==> config.mk <==
export PLATFORM = ihp-sg13g2
export DESIGN_NAME = mem_arbiter
export DESIGN_NICKNAME = d
export VERILOG_FILES = /design/src/rtl/mem_arbiter_pkg.sv /design/src/rtl/mem_arbiter_watchdog.sv /design/src/rtl/mem_arbiter.sv
export SDC_FILE = /design/constraint.sdc
export NUM_CORES = 1
export LEC_CHECK = 0
export ABC_AREA = 1
export BUFFER_PORTS_ARGS = -buffer_cell sg13g2_buf_2
export CAP_MARGIN = 20
export CORE_UTILIZATION = 47
export CTS_BUF_LIST = sg13g2_buf_8
export CTS_CLUSTER_DIAMETER = 150
export CTS_CLUSTER_SIZE = 6
export DETAILED_ROUTE_END_ITERATION = 12
export PLACE_DENSITY_LB_ADDON = 0.08
export SLEW_MARGIN = 20
export SYNTH_ARGS = -nofsm -noshare
export SYNTH_HDL_FRONTEND = slang
export SYNTH_SLANG_ARGS = --single-unit
==> constraint.sdc <==
create_clock -name CLK -period 1.1 [get_ports CLK]
set_input_delay 0.165 -clock CLK [delete_from_list [all_inputs] [get_ports CLK]]
set_output_delay 0.165 -clock CLK [all_outputs]
set_load 0.1 [all_outputs]
==> src/rtl/mem_arbiter_pkg.sv <==
// Shared types and widths for the RAM port arbiter.
//   arb_state_t : arbiter FSM encoding
//   word_t      : default-width data word
//   STREAK_W    : width of the consecutive data-grant counter
//   TIMER_W     : width of the access watchdog timer
package mem_arbiter_pkg;

  localparam int DEF_ADDR_W = 32;
  localparam int DEF_DATA_W = 32;
  localparam int STREAK_W   = 4;
  localparam int TIMER_W    = 8;

  typedef enum logic [1:0] {
    IDLE = 2'd0,
    IACC = 2'd1,
    DACC = 2'd2
  } arb_state_t;

  typedef logic [DEF_DATA_W-1:0] word_t;

endpackage

==> src/rtl/mem_arbiter_watchdog.sv <==
// Access watchdog: counts stalled cycles of the current RAM access and
// flags expiry once the count reaches TIMEOUT.
//   CLK, RST : clock, synchronous active-high reset
//   clr      : hold the timer at zero (arbiter idle)
//   cnt      : advance the timer (access in progress, RAM not ready)
//   expire   : timer has reached TIMEOUT
module arb_watchdog
  import mem_arbiter_pkg::*;
#(
  parameter int TIMEOUT = 255
) (
  input  logic CLK,
  input  logic RST,
  input  logic clr,
  input  logic cnt,
  output logic expire
);

  logic [TIMER_W-1:0] timer;

  assign expire = (timer == TIMER_W'(TIMEOUT));

  // Stops at TIMEOUT; the arbiter leaves the access state that same cycle.
  always_ff @(posedge CLK) begin
    if (RST) begin
      timer <= '0;
    end else if (clr) begin
      timer <= '0;
    end else if (cnt && !expire) begin
      timer <= timer + TIMER_W'(1);
    end
  end

endmodule

==> src/rtl/mem_arbiter.sv <==
// Shares one RAM port between the instruction-fetch and data sides.
// Data side wins arbitration unless it has taken MAX_DSTREAK grants in a
// row while a fetch was waiting. A watchdog aborts stuck accesses.
//   CLK, RST          : clock, synchronous active-high reset
//   iREN, iaddr       : fetch request / address (held until ihit)
//   ihit, iload       : fetch done pulse / fetched word
//   dREN, dWEN        : data read / write request (mutually exclusive)
//   daddr, dstore     : data address / write data
//   dhit, dload       : data done pulse / read word
//   berr              : accompanies a hit when the access timed out
//   ramREN, ramWEN    : RAM strobes
//   ramaddr, ramstore : RAM address / write data (latched)
//   ramload, ram_ready: RAM read data / access completes this cycle
//
// state | meaning
// IDLE  | arbitration; one bubble cycle between accesses
// IACC  | instruction read in progress on the RAM port
// DACC  | data read or write in progress on the RAM port
module mem_arbiter
  import mem_arbiter_pkg::*;
#(
  parameter int ADDR_W      = DEF_ADDR_W,
  parameter int DATA_W      = DEF_DATA_W,
  parameter int MAX_DSTREAK = 4,
  parameter int TIMEOUT     = 255
) (
  input  logic              CLK,
  input  logic              RST,
  input  logic              iREN,
  input  logic [ADDR_W-1:0] iaddr,
  output logic              ihit,
  output logic [DATA_W-1:0] iload,
  input  logic              dREN,
  input  logic              dWEN,
  input  logic [ADDR_W-1:0] daddr,
  input  logic [DATA_W-1:0] dstore,
  output logic              dhit,
  output logic [DATA_W-1:0] dload,
  output logic              berr,
  output logic              ramREN,
  output logic              ramWEN,
  output logic [ADDR_W-1:0] ramaddr,
  output logic [DATA_W-1:0] ramstore,
  input  logic [DATA_W-1:0] ramload,
  input  logic              ram_ready
);

  arb_state_t          state;
  logic [STREAK_W-1:0] streak;
  logic [ADDR_W-1:0]   addr_q;
  logic [DATA_W-1:0]   store_q;
  logic                ram_ren_q;
  logic                ram_wen_q;

  logic in_acc;
  logic expire;
  logic timed_out;
  logic done;
  logic dreq;
  logic dgrant;

  assign in_acc    = (state != IDLE);
  assign timed_out = in_acc && expire && !ram_ready;
  assign done      = in_acc && (ram_ready || expire);
  assign dreq      = dREN | dWEN;
  assign dgrant    = dreq && (!iREN || (streak < STREAK_W'(MAX_DSTREAK)));

  arb_watchdog #(
    .TIMEOUT (TIMEOUT)
  ) u_watchdog (
    .CLK    (CLK),
    .RST    (RST),
    .clr    (!in_acc),
    .cnt    (in_acc && !ram_ready),
    .expire (expire)
  );

  // Hits follow ram_ready combinationally so the winner sees its data in
  // the completing cycle; load data is forced to zero on an aborted access.
  assign ihit  = (state == IACC) && done;
  assign dhit  = (state == DACC) && done;
  assign berr  = timed_out;
  assign iload = (ihit && !timed_out) ? ramload : '0;
  assign dload = (dhit && !timed_out) ? ramload : '0;

  assign ramREN   = ram_ren_q;
  assign ramWEN   = ram_wen_q;
  assign ramaddr  = addr_q;
  assign ramstore = store_q;

  always_ff @(posedge CLK) begin
    if (RST) begin
      state     <= IDLE;
      streak    <= '0;
      addr_q    <= '0;
      store_q   <= '0;
      ram_ren_q <= 1'b0;
      ram_wen_q <= 1'b0;
    end else begin
      case (state)
        IDLE: begin
          if (dgrant) begin
            state     <= DACC;
            addr_q    <= daddr;
            store_q   <= dstore;
            ram_ren_q <= !dWEN;
            ram_wen_q <= dWEN;
            // Only consecutive grants that made a fetch wait count.
            if (!iREN) begin
              streak <= '0;
            end else if (streak != STREAK_W'(MAX_DSTREAK)) begin
              streak <= streak + STREAK_W'(1);
            end
          end else if (iREN) begin
            state     <= IACC;
            addr_q    <= iaddr;
            store_q   <= '0;
            ram_ren_q <= 1'b1;
            ram_wen_q <= 1'b0;
            streak    <= '0;
          end
        end
        IACC, DACC: begin
          if (done) begin
            state     <= IDLE;
            ram_ren_q <= 1'b0;
            ram_wen_q <= 1'b0;
          end
        end
        default: begin
          state     <= IDLE;
          ram_ren_q <= 1'b0;
          ram_wen_q <= 1'b0;
        end
      endcase
    end
  end

endmodule

==> flow_summary.json, run 1 <==
{
  "ctsRootBufferMaster": "buf_8",
  "repair-timing-grt-worst-ep": "ihit",
  "synthTopCellsByArea": "dfrbpq_1 (52%), nor2_1 (11%), a21oi_1 (9.4%)",
  "synth.distinct_cells": 21,
  "io_pins": 267,
  "gp_congestion": 0.588,
  "grt_max_degree": 17,
  "ys_ff_latch": 79,
  "yosysMostFrequentCell": "nor2_1",
  "initial_utilization": 0.490,
  "hpwl_um": 22900,
  "avgSynthCellArea_um2": 14.5,
  "die_w_um": 160,
  "cts_hold_buf": 0,
  "cts_buffers": 17,
  "cts_buffer_depth": 2,
  "rows": 32,
  "tool.error": "[ERROR DPL-0038] Utilization greater than 100%, impossible to legalize",
  "port_buffers": 266,
  "seq_area_frac_synth": 0.523,
  "status": "aborted with a tool error",
  "syn-cell-area_um2": 7400,
  "place_inst": 893,
  "yosys.area.top_type": "dfrbpq_1",
  "postSynthCellCount": 509,
  "synthTopCellsByCount": "nor2_1 (111), dfrbpq_1 (79), a21oi_1 (77)",
  "yosysWarnings": 1,
  "synth_top_area_frac": 0.523,
  "synth_top_flop_cell": "dfrbpq_1",
  "worst_path_end_type": "top-level output",
  "lastStage": "global routing",
  "htree_levels": 4,
  "chipHeight_um": 160,
  "numClockSinks": 79
}
==> metrics by stage <==
| step | instance area [um^2] | setup WS [ns] | setup TNS, ns |
|---|---|---|---|
| floorplan | 8140 | -0.263 | -8.37 |
| global placement | 13400 | 0.0447 | 0 |
| detailed placement | 13400 | -0.136 | -1.24 |
| CTS | 14600 | -0.154 | -7.08 |
==> logic make-up after synthesis <==
logic type	synth area share
simple gates	0.198
compound gates	0.185
buf+inv	0.0930
flops	0.523
other cells	0.000981
==> repair_timing <==
item / 4_1_cts
gates resized for setup: 90
setup endpoints to repair: 133
setup buffers: 30
pin swaps: 28
==> run 2: changes to the inputs <==
--- a/config.mk
+++ b/config.mk
@@ -8,12 +8,9 @@
 export ABC_AREA = 1
 export BUFFER_PORTS_ARGS = -buffer_cell sg13g2_buf_2
 export CAP_MARGIN = 20
-export CORE_UTILIZATION = 47
-export CTS_BUF_LIST = sg13g2_buf_8
-export CTS_CLUSTER_DIAMETER = 150
-export CTS_CLUSTER_SIZE = 6
+export CORE_UTILIZATION = 40
 export DETAILED_ROUTE_END_ITERATION = 12
-export PLACE_DENSITY_LB_ADDON = 0.08
+export PLACE_DENSITY_LB_ADDON = 0.15
 export SLEW_MARGIN = 20
 export SYNTH_ARGS = -nofsm -noshare
 export SYNTH_HDL_FRONTEND = slang
==> flow_summary.json, run 2 <==
{
  "seq_area_frac_synth": 0.523,
  "yosysMostFrequentCell": "nor2_1",
  "yosysWarnings": 1,
  "dp_slack_ns": -0.0535,
  "num_antenna_cells": 0,
  "power_frac_seq": 0.391,
  "rrSetupSlack_ns": -0.23,
  "holdCritPathClass": "input pin to register",
  "wl_metal2_um": 15400,
  "numClockSinks": 79,
  "final_cell_mix": "buf_2 (218), tiehi (79), buf_16 (78)",
  "relSlewSlack": 0.884,
  "final_max_slew_viol_count": 0,
  "postRouteAntennaNets": 0,
  "path_clk_slew_ns": 0.04,
  "antenna_found_initial": 0,
  "cpPeakStageDelay_ns": 0.21,
  "rows": 35,
  "die_w_um": 171,
  "required_ns": 0.94,
  "cts_buffers": 17,
  "post_drt_wl_per_cell_um": 31.6,
  "crit_path_cell_trace": "buf_2 > nand3_1 > buf_8 > buf_1 > nor2_2 > buf_16",
  "cap_violations": 0,
  "grt_max_degree": 17,
  "p_leak_nw": 381,
  "period_needed_ns": 1.40,
  "hpwl_um": 20900,
  "synthTopCellsByCount": "nor2_1 (111), dfrbpq_1 (79), a21oi_1 (77)",
  "synth_top_area_frac": 0.523,
  "cp.arrival_ns": 1.23,
  "synthTopCellsByArea": "dfrbpq_1 (52%), nor2_1 (11%), a21oi_1 (9.4%)",
  "cts_buffer_depth": 2,
  "vdd_drop_max_uv": 23200,
  "gp_congestion": 0.549,
  "max_freq_mhz": 716,
  "cp_top_family": "buffers and inverters",
  "p_per_area_nw_per_um2": 774,
  "area_growth_pct": 107,
  "switching_power_mw": 4.28,
  "combPwrFrac": 0.433,
  "failed_checks": "max-fanout violations, negative setup slack",
  "initial_utilization": 0.413,
  "mostFrequentLayoutCell": "buf_2",
  "slowest_stage": "dfrbpq_2",
  "fill_cells": 578,
  "drt-total-wl_um": 30600,
  "route.metal4.wl_um": 1750,
  "endpoint_kind": "output port",
  "drt_iter0_markers": 300,
  "internal-power_mw": 7.56,
  "crit_path_start_kind": "register",
  "path_max_fanout": 7,
  "drive_above_1_share": 0.491,
  "grt_pass1_vias": 5057,
  "synth_top_flop_cell": "dfrbpq_1",
  "switching_share": 0.362,
  "clk_latency_ns": 0.33,
  "chipHeight_um": 171,
  "cts_tree": "built",
  "fin_ws_ns": -0.297,
  "finalHoldViolations": 0,
  "postSynthCellCount": 509,
  "port_buffers": 266,
  "worst_pin_slew_ns": 0.291,
  "skew_ns": 0.00709,
  "avgSynthCellArea_um2": 14.5,
  "syn-cell-area_um2": 7400,
  "yosys.area.top_type": "dfrbpq_1",
  "grt_overflow": 0,
  "dr.pass1.iters": 4,
  "drv_fanout": 1,
  "grt_setup_unrepaired": "yes",
  "io_pins": 267,
  "drc": 0,
  "synth.distinct_cells": 21,
  "dr_wl_metal3_um": 13500,
  "power_mw": 11.8,
  "clockPowerShare": 0.176,
  "status": "finished, violations left",
  "ctsRootBufferMaster": "buf_4",
  "finalSetupViolations": 138,
  "dieArea_um2": 29200,
  "ys_ff_latch": 79,
  "vias": 5367,
  "critical_path_class": "register to output port",
  "track_usage": 0.124,
  "setup_tns_ns": -27.53,
  "n_tap_cell": 0,
  "fp.coreArea_um2": 17900,
  "htree_levels": 4,
  "path_buf_inv": 4,
  "post-route-period-util": 1.27,
  "post_drt_via_cell_ratio": 5.54,
  "grt_pass1_wl_um": 39600,
  "nets": 1090
}
run 2: cell counts after synthesis:
No cell type changed its count.
run 2: what timing repair did:
action,4_1_cts,5_1_grt
pin swaps,21,32
setup buffers,38,21
gates resized for setup,91,83
hold endpoints to repair,3,11
endpoints found under the setup margin,79,142
hold buffers,3,11
run 2: through the flow:
stage | instance area [um^2] | hold slack [ns] | instances | util
after CTS | 14600 | 0.000241 | 955 | 0.815
final | 15300 | 0.0134 | 969 | 0.855
after global routing | 15300 | -0.000722 | 969 | 0.855
after global placement | 13200 | 0.291 | 885 | 0.739
after floorplan | 8140 | 0.275 | 587 | -
after detailed placement | 13200 | 0.300 | 885 | 0.739
run 2: path summary, 6_finish.rpt:
path,startpoint,to,cells after the start
setup / recovery,state[1],dload[23],6
hold / removal,dstore[27],ramstore[27],3
setup reg to reg,state[0],ramREN,12
hold reg to reg,u_watchdog.timer[6],u_watchdog.timer[6],2
run 2: final cells by class:
| class | count | area (um^2) | share of cell area |
|---|---|---|---|
| clock buffer | 31 | 494 | 0.0323 |
| sequential | 79 | 3890 | 0.254 |
| inverter | 55 | 327 | 0.0213 |
| multi-input combinational | 338 | 3320 | 0.217 |
| tie | 79 | 573 | 0.0375 |
| clock inverter | 1 | 5.44 | 0.000356 |
| timing repair buffer | 386 | 6690 | 0.437 |
run 2: worst register-to-register path: stages, from the launching register on:
cell	delay (ns)
dfrbpq_2	0.20
buf_1	0.09
buf_8	0.08
nor2_2	0.08
buf_1	0.10
inv_2	0.05
nor2_2	0.13
buf_2	0.12
a21oi_1	0.05
buf_2	0.12
nand3_1	0.05
nand2_1	0.05
nor2b_1	0.08
run 2: per-layer routing:
layer / vias to the layer above / track usage / share of wire
Metal5: - / 0 / 0.000033
Metal4: 2 / 0.00202 / 0.057
Metal3: 257 / 0.197 / 0.44
Metal2: 2550 / 0.306 / 0.50
Metal1: 2558 / - / -
run 2: logic make-up after synthesis:
group	Yosys count	share of synthesized area
flip-flops	79	0.523
AO/OA/AOI/OAI	145	0.185
buffers and inverters	91	0.0930
other	1	0.000981
AND/OR/NAND/NOR	193	0.198
run 2: power by group through the flow:
stage / Combinational (mW) / Sequential [mW] / Clock, mW
6_report: 5.13 / 4.63 / 2.08
5_1_grt: 5.31 / 4.65 / 2.23
4_1_cts: 4.56 / 4.61 / 2.10
3_5_place_dp: 4.29 / 4.65 / 0
3_3_place_gp: 4.23 / 4.63 / 0
2_1_floorplan: 1.44 / 5.98 / 0
No activity file was read; power rests on OpenSTA's default activity.
==> run 3: changes to the inputs <==
--- a/config.mk
+++ b/config.mk
@@ -8,7 +8,7 @@
 export ABC_AREA = 1
 export BUFFER_PORTS_ARGS = -buffer_cell sg13g2_buf_2
 export CAP_MARGIN = 20
-export CORE_UTILIZATION = 40
+export CORE_UTILIZATION = 35
 export DETAILED_ROUTE_END_ITERATION = 12
 export PLACE_DENSITY_LB_ADDON = 0.15
 export SLEW_MARGIN = 20
==> flow_summary.json, run 3 (same netlist as run 2, synthesis figures left out) <==
{
  "post_drt_wl_per_cell_um": 26.5,
  "post_drt_via_cell_ratio": 4.97,
  "combPwrFrac": 0.394,
  "initial_utilization": 0.355,
  "grt_pass1_wl_um": 36500,
  "crit_path_start_kind": "register",
  "cap_violations": 0,
  "cp.arrival_ns": 1.14,
  "endpoint_kind": "output port",
  "num_antenna_cells": 0,
  "gp_congestion": 0.624,
  "final_cell_mix": "buf_2 (206), buf_16 (96), tiehi (79)",
  "chipHeight_um": 180,
  "path_max_fanout": 8,
  "io_pins": 267,
  "whs_ns": 0.0495,
  "cts_buffers": 17,
  "wl_metal2_um": 12700,
  "max_freq_mhz": 768,
  "cts_buffer_depth": 2,
  "fill_cells": 863,
  "dr_wl_metal3_um": 12100,
  "fp.coreArea_um2": 20800,
  "grt_max_degree": 17,
  "final_max_slew_viol_count": 0,
  "antenna_found_initial": 0,
  "grt_pass1_vias": 4894,
  "numClockSinks": 79,
  "clk_latency_ns": 0.29,
  "hpwl_um": 20100,
  "power_frac_seq": 0.355,
  "grt_overflow": 0,
  "p_leak_nw": 551,
  "die_w_um": 180,
  "dieArea_um2": 32500,
  "setup_tns_ns": -17.86,
  "finalHoldViolations": 0,
  "dr.pass1.iters": 4,
  "area_growth_pct": 109,
  "drv_fanout": 1,
  "critical_path_class": "register to output port",
  "rows": 38,
  "fin_ws_ns": -0.202,
  "n_tap_cell": 0,
  "holdCritPathClass": "input pin to register",
  "port_buffers": 266,
  "vias": 4724,
  "mostFrequentLayoutCell": "buf_2",
  "postRouteAntennaNets": 0,
  "status": "finished, violations left",
  "cts_tree": "built",
  "fin_util": 0.741,
  "failed_checks": "max-fanout violations, negative setup slack",
  "post-route-period-util": 1.18,
  "drt_iter0_markers": 192,
  "power_mw": 13.0,
  "switching_share": 0.326,
  "internal-power_mw": 8.79,
  "path_clk_slew_ns": 0.03,
  "drive_above_1_share": 0.461,
  "clockPowerShare": 0.251,
  "nets": 1071,
  "period_needed_ns": 1.30,
  "vdd_drop_max_uv": 22000,
  "switching_power_mw": 4.24,
  "drc": 0,
  "skew_ns": 0.00466,
  "track_usage": 0.100,
  "relSlewSlack": 0.906,
  "required_ns": 0.94,
  "p_per_area_nw_per_um2": 845,
  "finalSetupViolations": 134,
  "route.metal4.wl_um": 408,
  "worst_pin_slew_ns": 0.236,
  "ctsRootBufferMaster": "buf_8",
  "grt_setup_unrepaired": "yes",
  "drt-total-wl_um": 25200,
  "htree_levels": 4
}
[run 3: cell count changes in the layout (fill, tap and decap cells not counted), moves of 6 or more]
cell,change
a21oi_2,-24
dlygate4sd3_1,-14
buf_8,-6
buf_2,-12
buf_16,+18
a21oi_1,+24
[run 3: timing repair]
action	4_1_cts	5_1_grt
pin swaps	22	33
hold endpoints to repair	0	0
gates resized for setup	92	65
setup endpoints to repair	68	138
setup buffers	10	18
hold buffers	0	0
[run 3: path summary, 6_finish.rpt]
path                             from             endpoint  slack [ns]  depth (start not counted)
setup / recovery             state[1]            dload[14]       -0.20                          6
hold / removal             dstore[27]         ramstore[27]        0.05                          3
setup reg to reg             state[1]          ramaddr[31]       -0.15                         10
hold reg to reg   u_watchdog.timer[5]  u_watchdog.timer[5]        0.30                          2
[run 3: per-stage QoR]
stage	setup WS [ns]	cell area [um^2]	cells
6_report	-0.202	15400	950
5_1_grt	-0.292	15400	950
4_1_cts	-0.220	14800	936
3_5_place_dp	-0.0397	13200	894
3_3_place_gp	-0.0366	13200	894
2_1_floorplan	-0.263	8140	587
[run 3: area by class of cell]
class                           count  area [um^2]  share of cell area
Clock inverter                      1         5.44            0.000353
Clock buffer                       31          851              0.0552
Multi-Input combinational cell    338         3170               0.206
Timing Repair Buffer              367         6620               0.429
Inverter                           55          319              0.0207
Tie cell                           79          573              0.0372
Sequential cell                    79         3880               0.252
[run 3: power groups by stage]
stage / sequential [mW] / clock [mW] / combinational (mW)
2_1_floorplan: 5.98 / 0 / 1.44
3_3_place_gp: 4.64 / 0 / 4.21
3_5_place_dp: 4.65 / 0 / 4.26
4_1_cts: 4.62 / 3.34 / 4.52
5_1_grt: 4.66 / 3.45 / 5.36
6_report: 4.63 / 3.28 / 5.13
[run 3: routing by layer]
metal / vias up / GRT usage / share of wire
Metal3: 93 / 0.176 / 0.48
Metal2: 2113 / 0.231 / 0.50
Metal4: 0 / 0 / 0.016
Metal1: 2518 / - / -
Metal5: - / 0 / 0
[run 3: critical path, stage by stage, from the launching register on]
cell and delay, ns:
dfrbpq_2 0.21, buf_8 0.08, nand3_1 0.09, buf_8 0.14, buf_16 0.09, nor2_2 0.10, buf_16 0.12
==> run 4: changes to the inputs <==
--- a/config.mk
+++ b/config.mk
@@ -14,4 +14,5 @@
 export SLEW_MARGIN = 20
 export SYNTH_ARGS = -nofsm -noshare
 export SYNTH_HDL_FRONTEND = slang
+export SYNTH_HIERARCHICAL = 1
 export SYNTH_SLANG_ARGS = --single-unit
==> flow_summary.json, run 4 <==
{
  "status": "finished, violations left",
  "failed_checks": "max-fanout violations, negative setup slack",
  "avgSynthCellArea_um2": 13.7,
  "post_drt_wl_per_cell_um": 25.3,
  "drt_iter0_markers": 227,
  "final_max_slew_viol_count": 0,
  "finalSetupViolations": 73,
  "worst_pin_slew_ns": 0.317,
  "initial_utilization": 0.355,
  "antenna_found_initial": 0,
  "synth_top_area_frac": 0.472,
  "post_drt_via_cell_ratio": 4.76,
  "fin_ws_ns": -0.256,
  "drt-total-wl_um": 26500,
  "drc": 0,
  "r2r_end": "u_watchdog/timer[6]",
  "final_cell_mix": "buf_2 (211), nand2_1 (117), buf_16 (104)",
  "crit_path_start_kind": "register",
  "hp-start": "dstore[20]",
  "vias": 4992,
  "postSynthCellCount": 600,
  "switching_power_mw": 2.85,
  "yosysMostFrequentCell": "nand2_1",
  "critical_path_class": "register to output port",
  "grt_max_degree": 17,
  "cts_tree": "built",
  "numClockSinks": 79,
  "clk_latency_ns": 0.29,
  "clockPowerShare": 0.314,
  "power_mw": 10.5,
  "fp.coreArea_um2": 23100,
  "postRouteAntennaNets": 0,
  "rrSetupSlack_ns": -0.05,
  "synth_top_flop_cell": "dfrbpq_1",
  "gp_congestion": 0.593,
  "htree_levels": 4,
  "holdCritPathClass": "input pin to register",
  "relSlewSlack": 0.874,
  "skew_ns": 0.00600,
  "power_frac_seq": 0.407,
  "route.metal4.wl_um": 368,
  "internal-power_mw": 7.68,
  "yosysWarnings": 4,
  "rr_startpoint": "u_watchdog/timer[1]",
  "path_max_fanout": 3,
  "num_antenna_cells": 0,
  "path_clk_slew_ns": 0.03,
  "multi_input_area_um2": 3990,
  "combPwrFrac": 0.280,
  "hpwl_um": 21000,
  "fill_cells": 1067,
  "cp.arrival_ns": 1.19,
  "grt_overflow": 0,
  "grt_setup_unrepaired": "yes",
  "grt_pass1_vias": 5128,
  "finalHoldViolations": 0,
  "p_leak_nw": 621,
  "required_ns": 0.94,
  "dr_wl_metal3_um": 10600,
  "vdd_drop_max_uv": 11500,
  "ff2ff_path_depth": 8,
  "dp_slack_ns": -0.0333,
  "switching_share": 0.270,
  "synthTopCellsByArea": "dfrbpq_1 (47%), nand2_1 (13%), nor2_1 (12%)",
  "fin_util": 0.715,
  "max_freq_mhz": 738,
  "die_w_um": 188,
  "period_needed_ns": 1.36,
  "cts_buffer_depth": 2,
  "dieArea_um2": 35400,
  "port_buffers": 266,
  "n_tap_cell": 0,
  "cts_buffers": 17,
  "wl_metal2_um": 15500,
  "post-route-period-util": 1.23,
  "rows": 40,
  "chipHeight_um": 188,
  "holdPathStages": 3,
  "syn-cell-area_um2": 8200,
  "synthTopCellsByCount": "nand2_1 (150), nor2_1 (140), dfrbpq_1 (79)",
  "cap_violations": 0,
  "ys_ff_latch": 79,
  "seq_area_frac_synth": 0.472,
  "final_cells": 1049,
  "place_inst": 975,
  "area_growth_pct": 101,
  "hold_end": "ramstore[20]",
  "endpoint_kind": "output port",
  "ctsRootBufferMaster": "buf_8",
  "mostFrequentLayoutCell": "buf_2",
  "whs_ns": 0.0469,
  "track_usage": 0.0954,
  "drive_above_1_share": 0.479,
  "synth.distinct_cells": 25,
  "yosys.area.top_type": "dfrbpq_1",
  "nets": 1170,
  "grt_pass1_wl_um": 37400,
  "p_per_area_nw_per_um2": 638,
  "io_pins": 267,
  "ff_latch_area_um2": 3880,
  "dr.pass1.iters": 4,
  "drv_fanout": 1
}
[run 4: layout make-up]
| class | count | share of cell area |
|---|---|---|
| multi-input cells | 434 | 0.242 |
| flip-flops and latches | 79 | 0.235 |
| inverters | 46 | 0.0165 |
| repair buffers | 379 | 0.419 |
| tie cells | 79 | 0.0348 |
| clock inverters | 1 | 0.000330 |
| clock buffers | 31 | 0.0516 |
[run 4: timing repair]
item | CTS | global route
setup buffers | 21 | 27
gates resized for setup | 38 | 120
hold endpoints to repair | 0 | 0
pin swaps | 24 | 52
hold buffers | 0 | 0
setup endpoints to repair | 72 | 137
[run 4: power groups by stage]
stage,logic (mW),clock network [mW],registers [mW]
floorplan,0.902,0,5.08
global placement,2.49,0,4.30
detailed placement,2.50,0,4.31
CTS,2.58,3.37,4.28
global route,3.09,3.49,4.30
finish,2.94,3.30,4.28
[run 4: stage by stage]
stage	setup TNS, ns	area [um^2]
6_report	-11.16	16500
5_1_grt	-20.00	16500
2_1_floorplan	-1.14	9060
4_1_cts	-10.76	15500
3_3_place_gp	-0.00450	14200
3_5_place_dp	-0.122	14200
[run 4: worst max-delay path: stages, from the launching register on]
cell and delay, ns:
dfrbpq_2 0.19, nand2_2 0.07, nor3_2 0.09, nand4_1 0.13
inv_1 0.08, nor2_2 0.06, nor3_2 0.16, buf_16 0.13
[run 4: worst max path at each step]
| stage | from | to | slack [ns] |
|---|---|---|---|
| 2_1_floorplan | u_watchdog/timer[1] | ihit | -0.37 |
| 3_3_place_gp | state[0] | u_watchdog/timer[5] | -0.005 |
| 3_5_place_dp | state[1] | u_watchdog/timer[4] | -0.03 |
| 4_1_cts | u_watchdog/timer[1] | dhit | -0.25 |
| 5_1_grt | u_watchdog/timer[0] | dhit | -0.36 |
| 6_report | u_watchdog/timer[1] | dhit | -0.26 |
[run 4: per-layer routing]
| layer | share of wire | vias up | global-route usage |
|---|---|---|---|
| Metal4 | 0.014 | 2 | 0.000377 |
| Metal3 | 0.40 | 62 | 0.142 |
| Metal1 | - | 2724 | - |
| Metal5 | 0.000038 | - | 0 |
| Metal2 | 0.59 | 2204 | 0.252 |
[run 4: kinds of logic after synthesis]
family / share of synthesized area
buffers and inverters: 0.103
xor gates and xnor gates: 0.00531
DFF: 0.472
AOI/OAI and AO/OA: 0.0916
other: 0.00177
and+or+nand+nor: 0.326
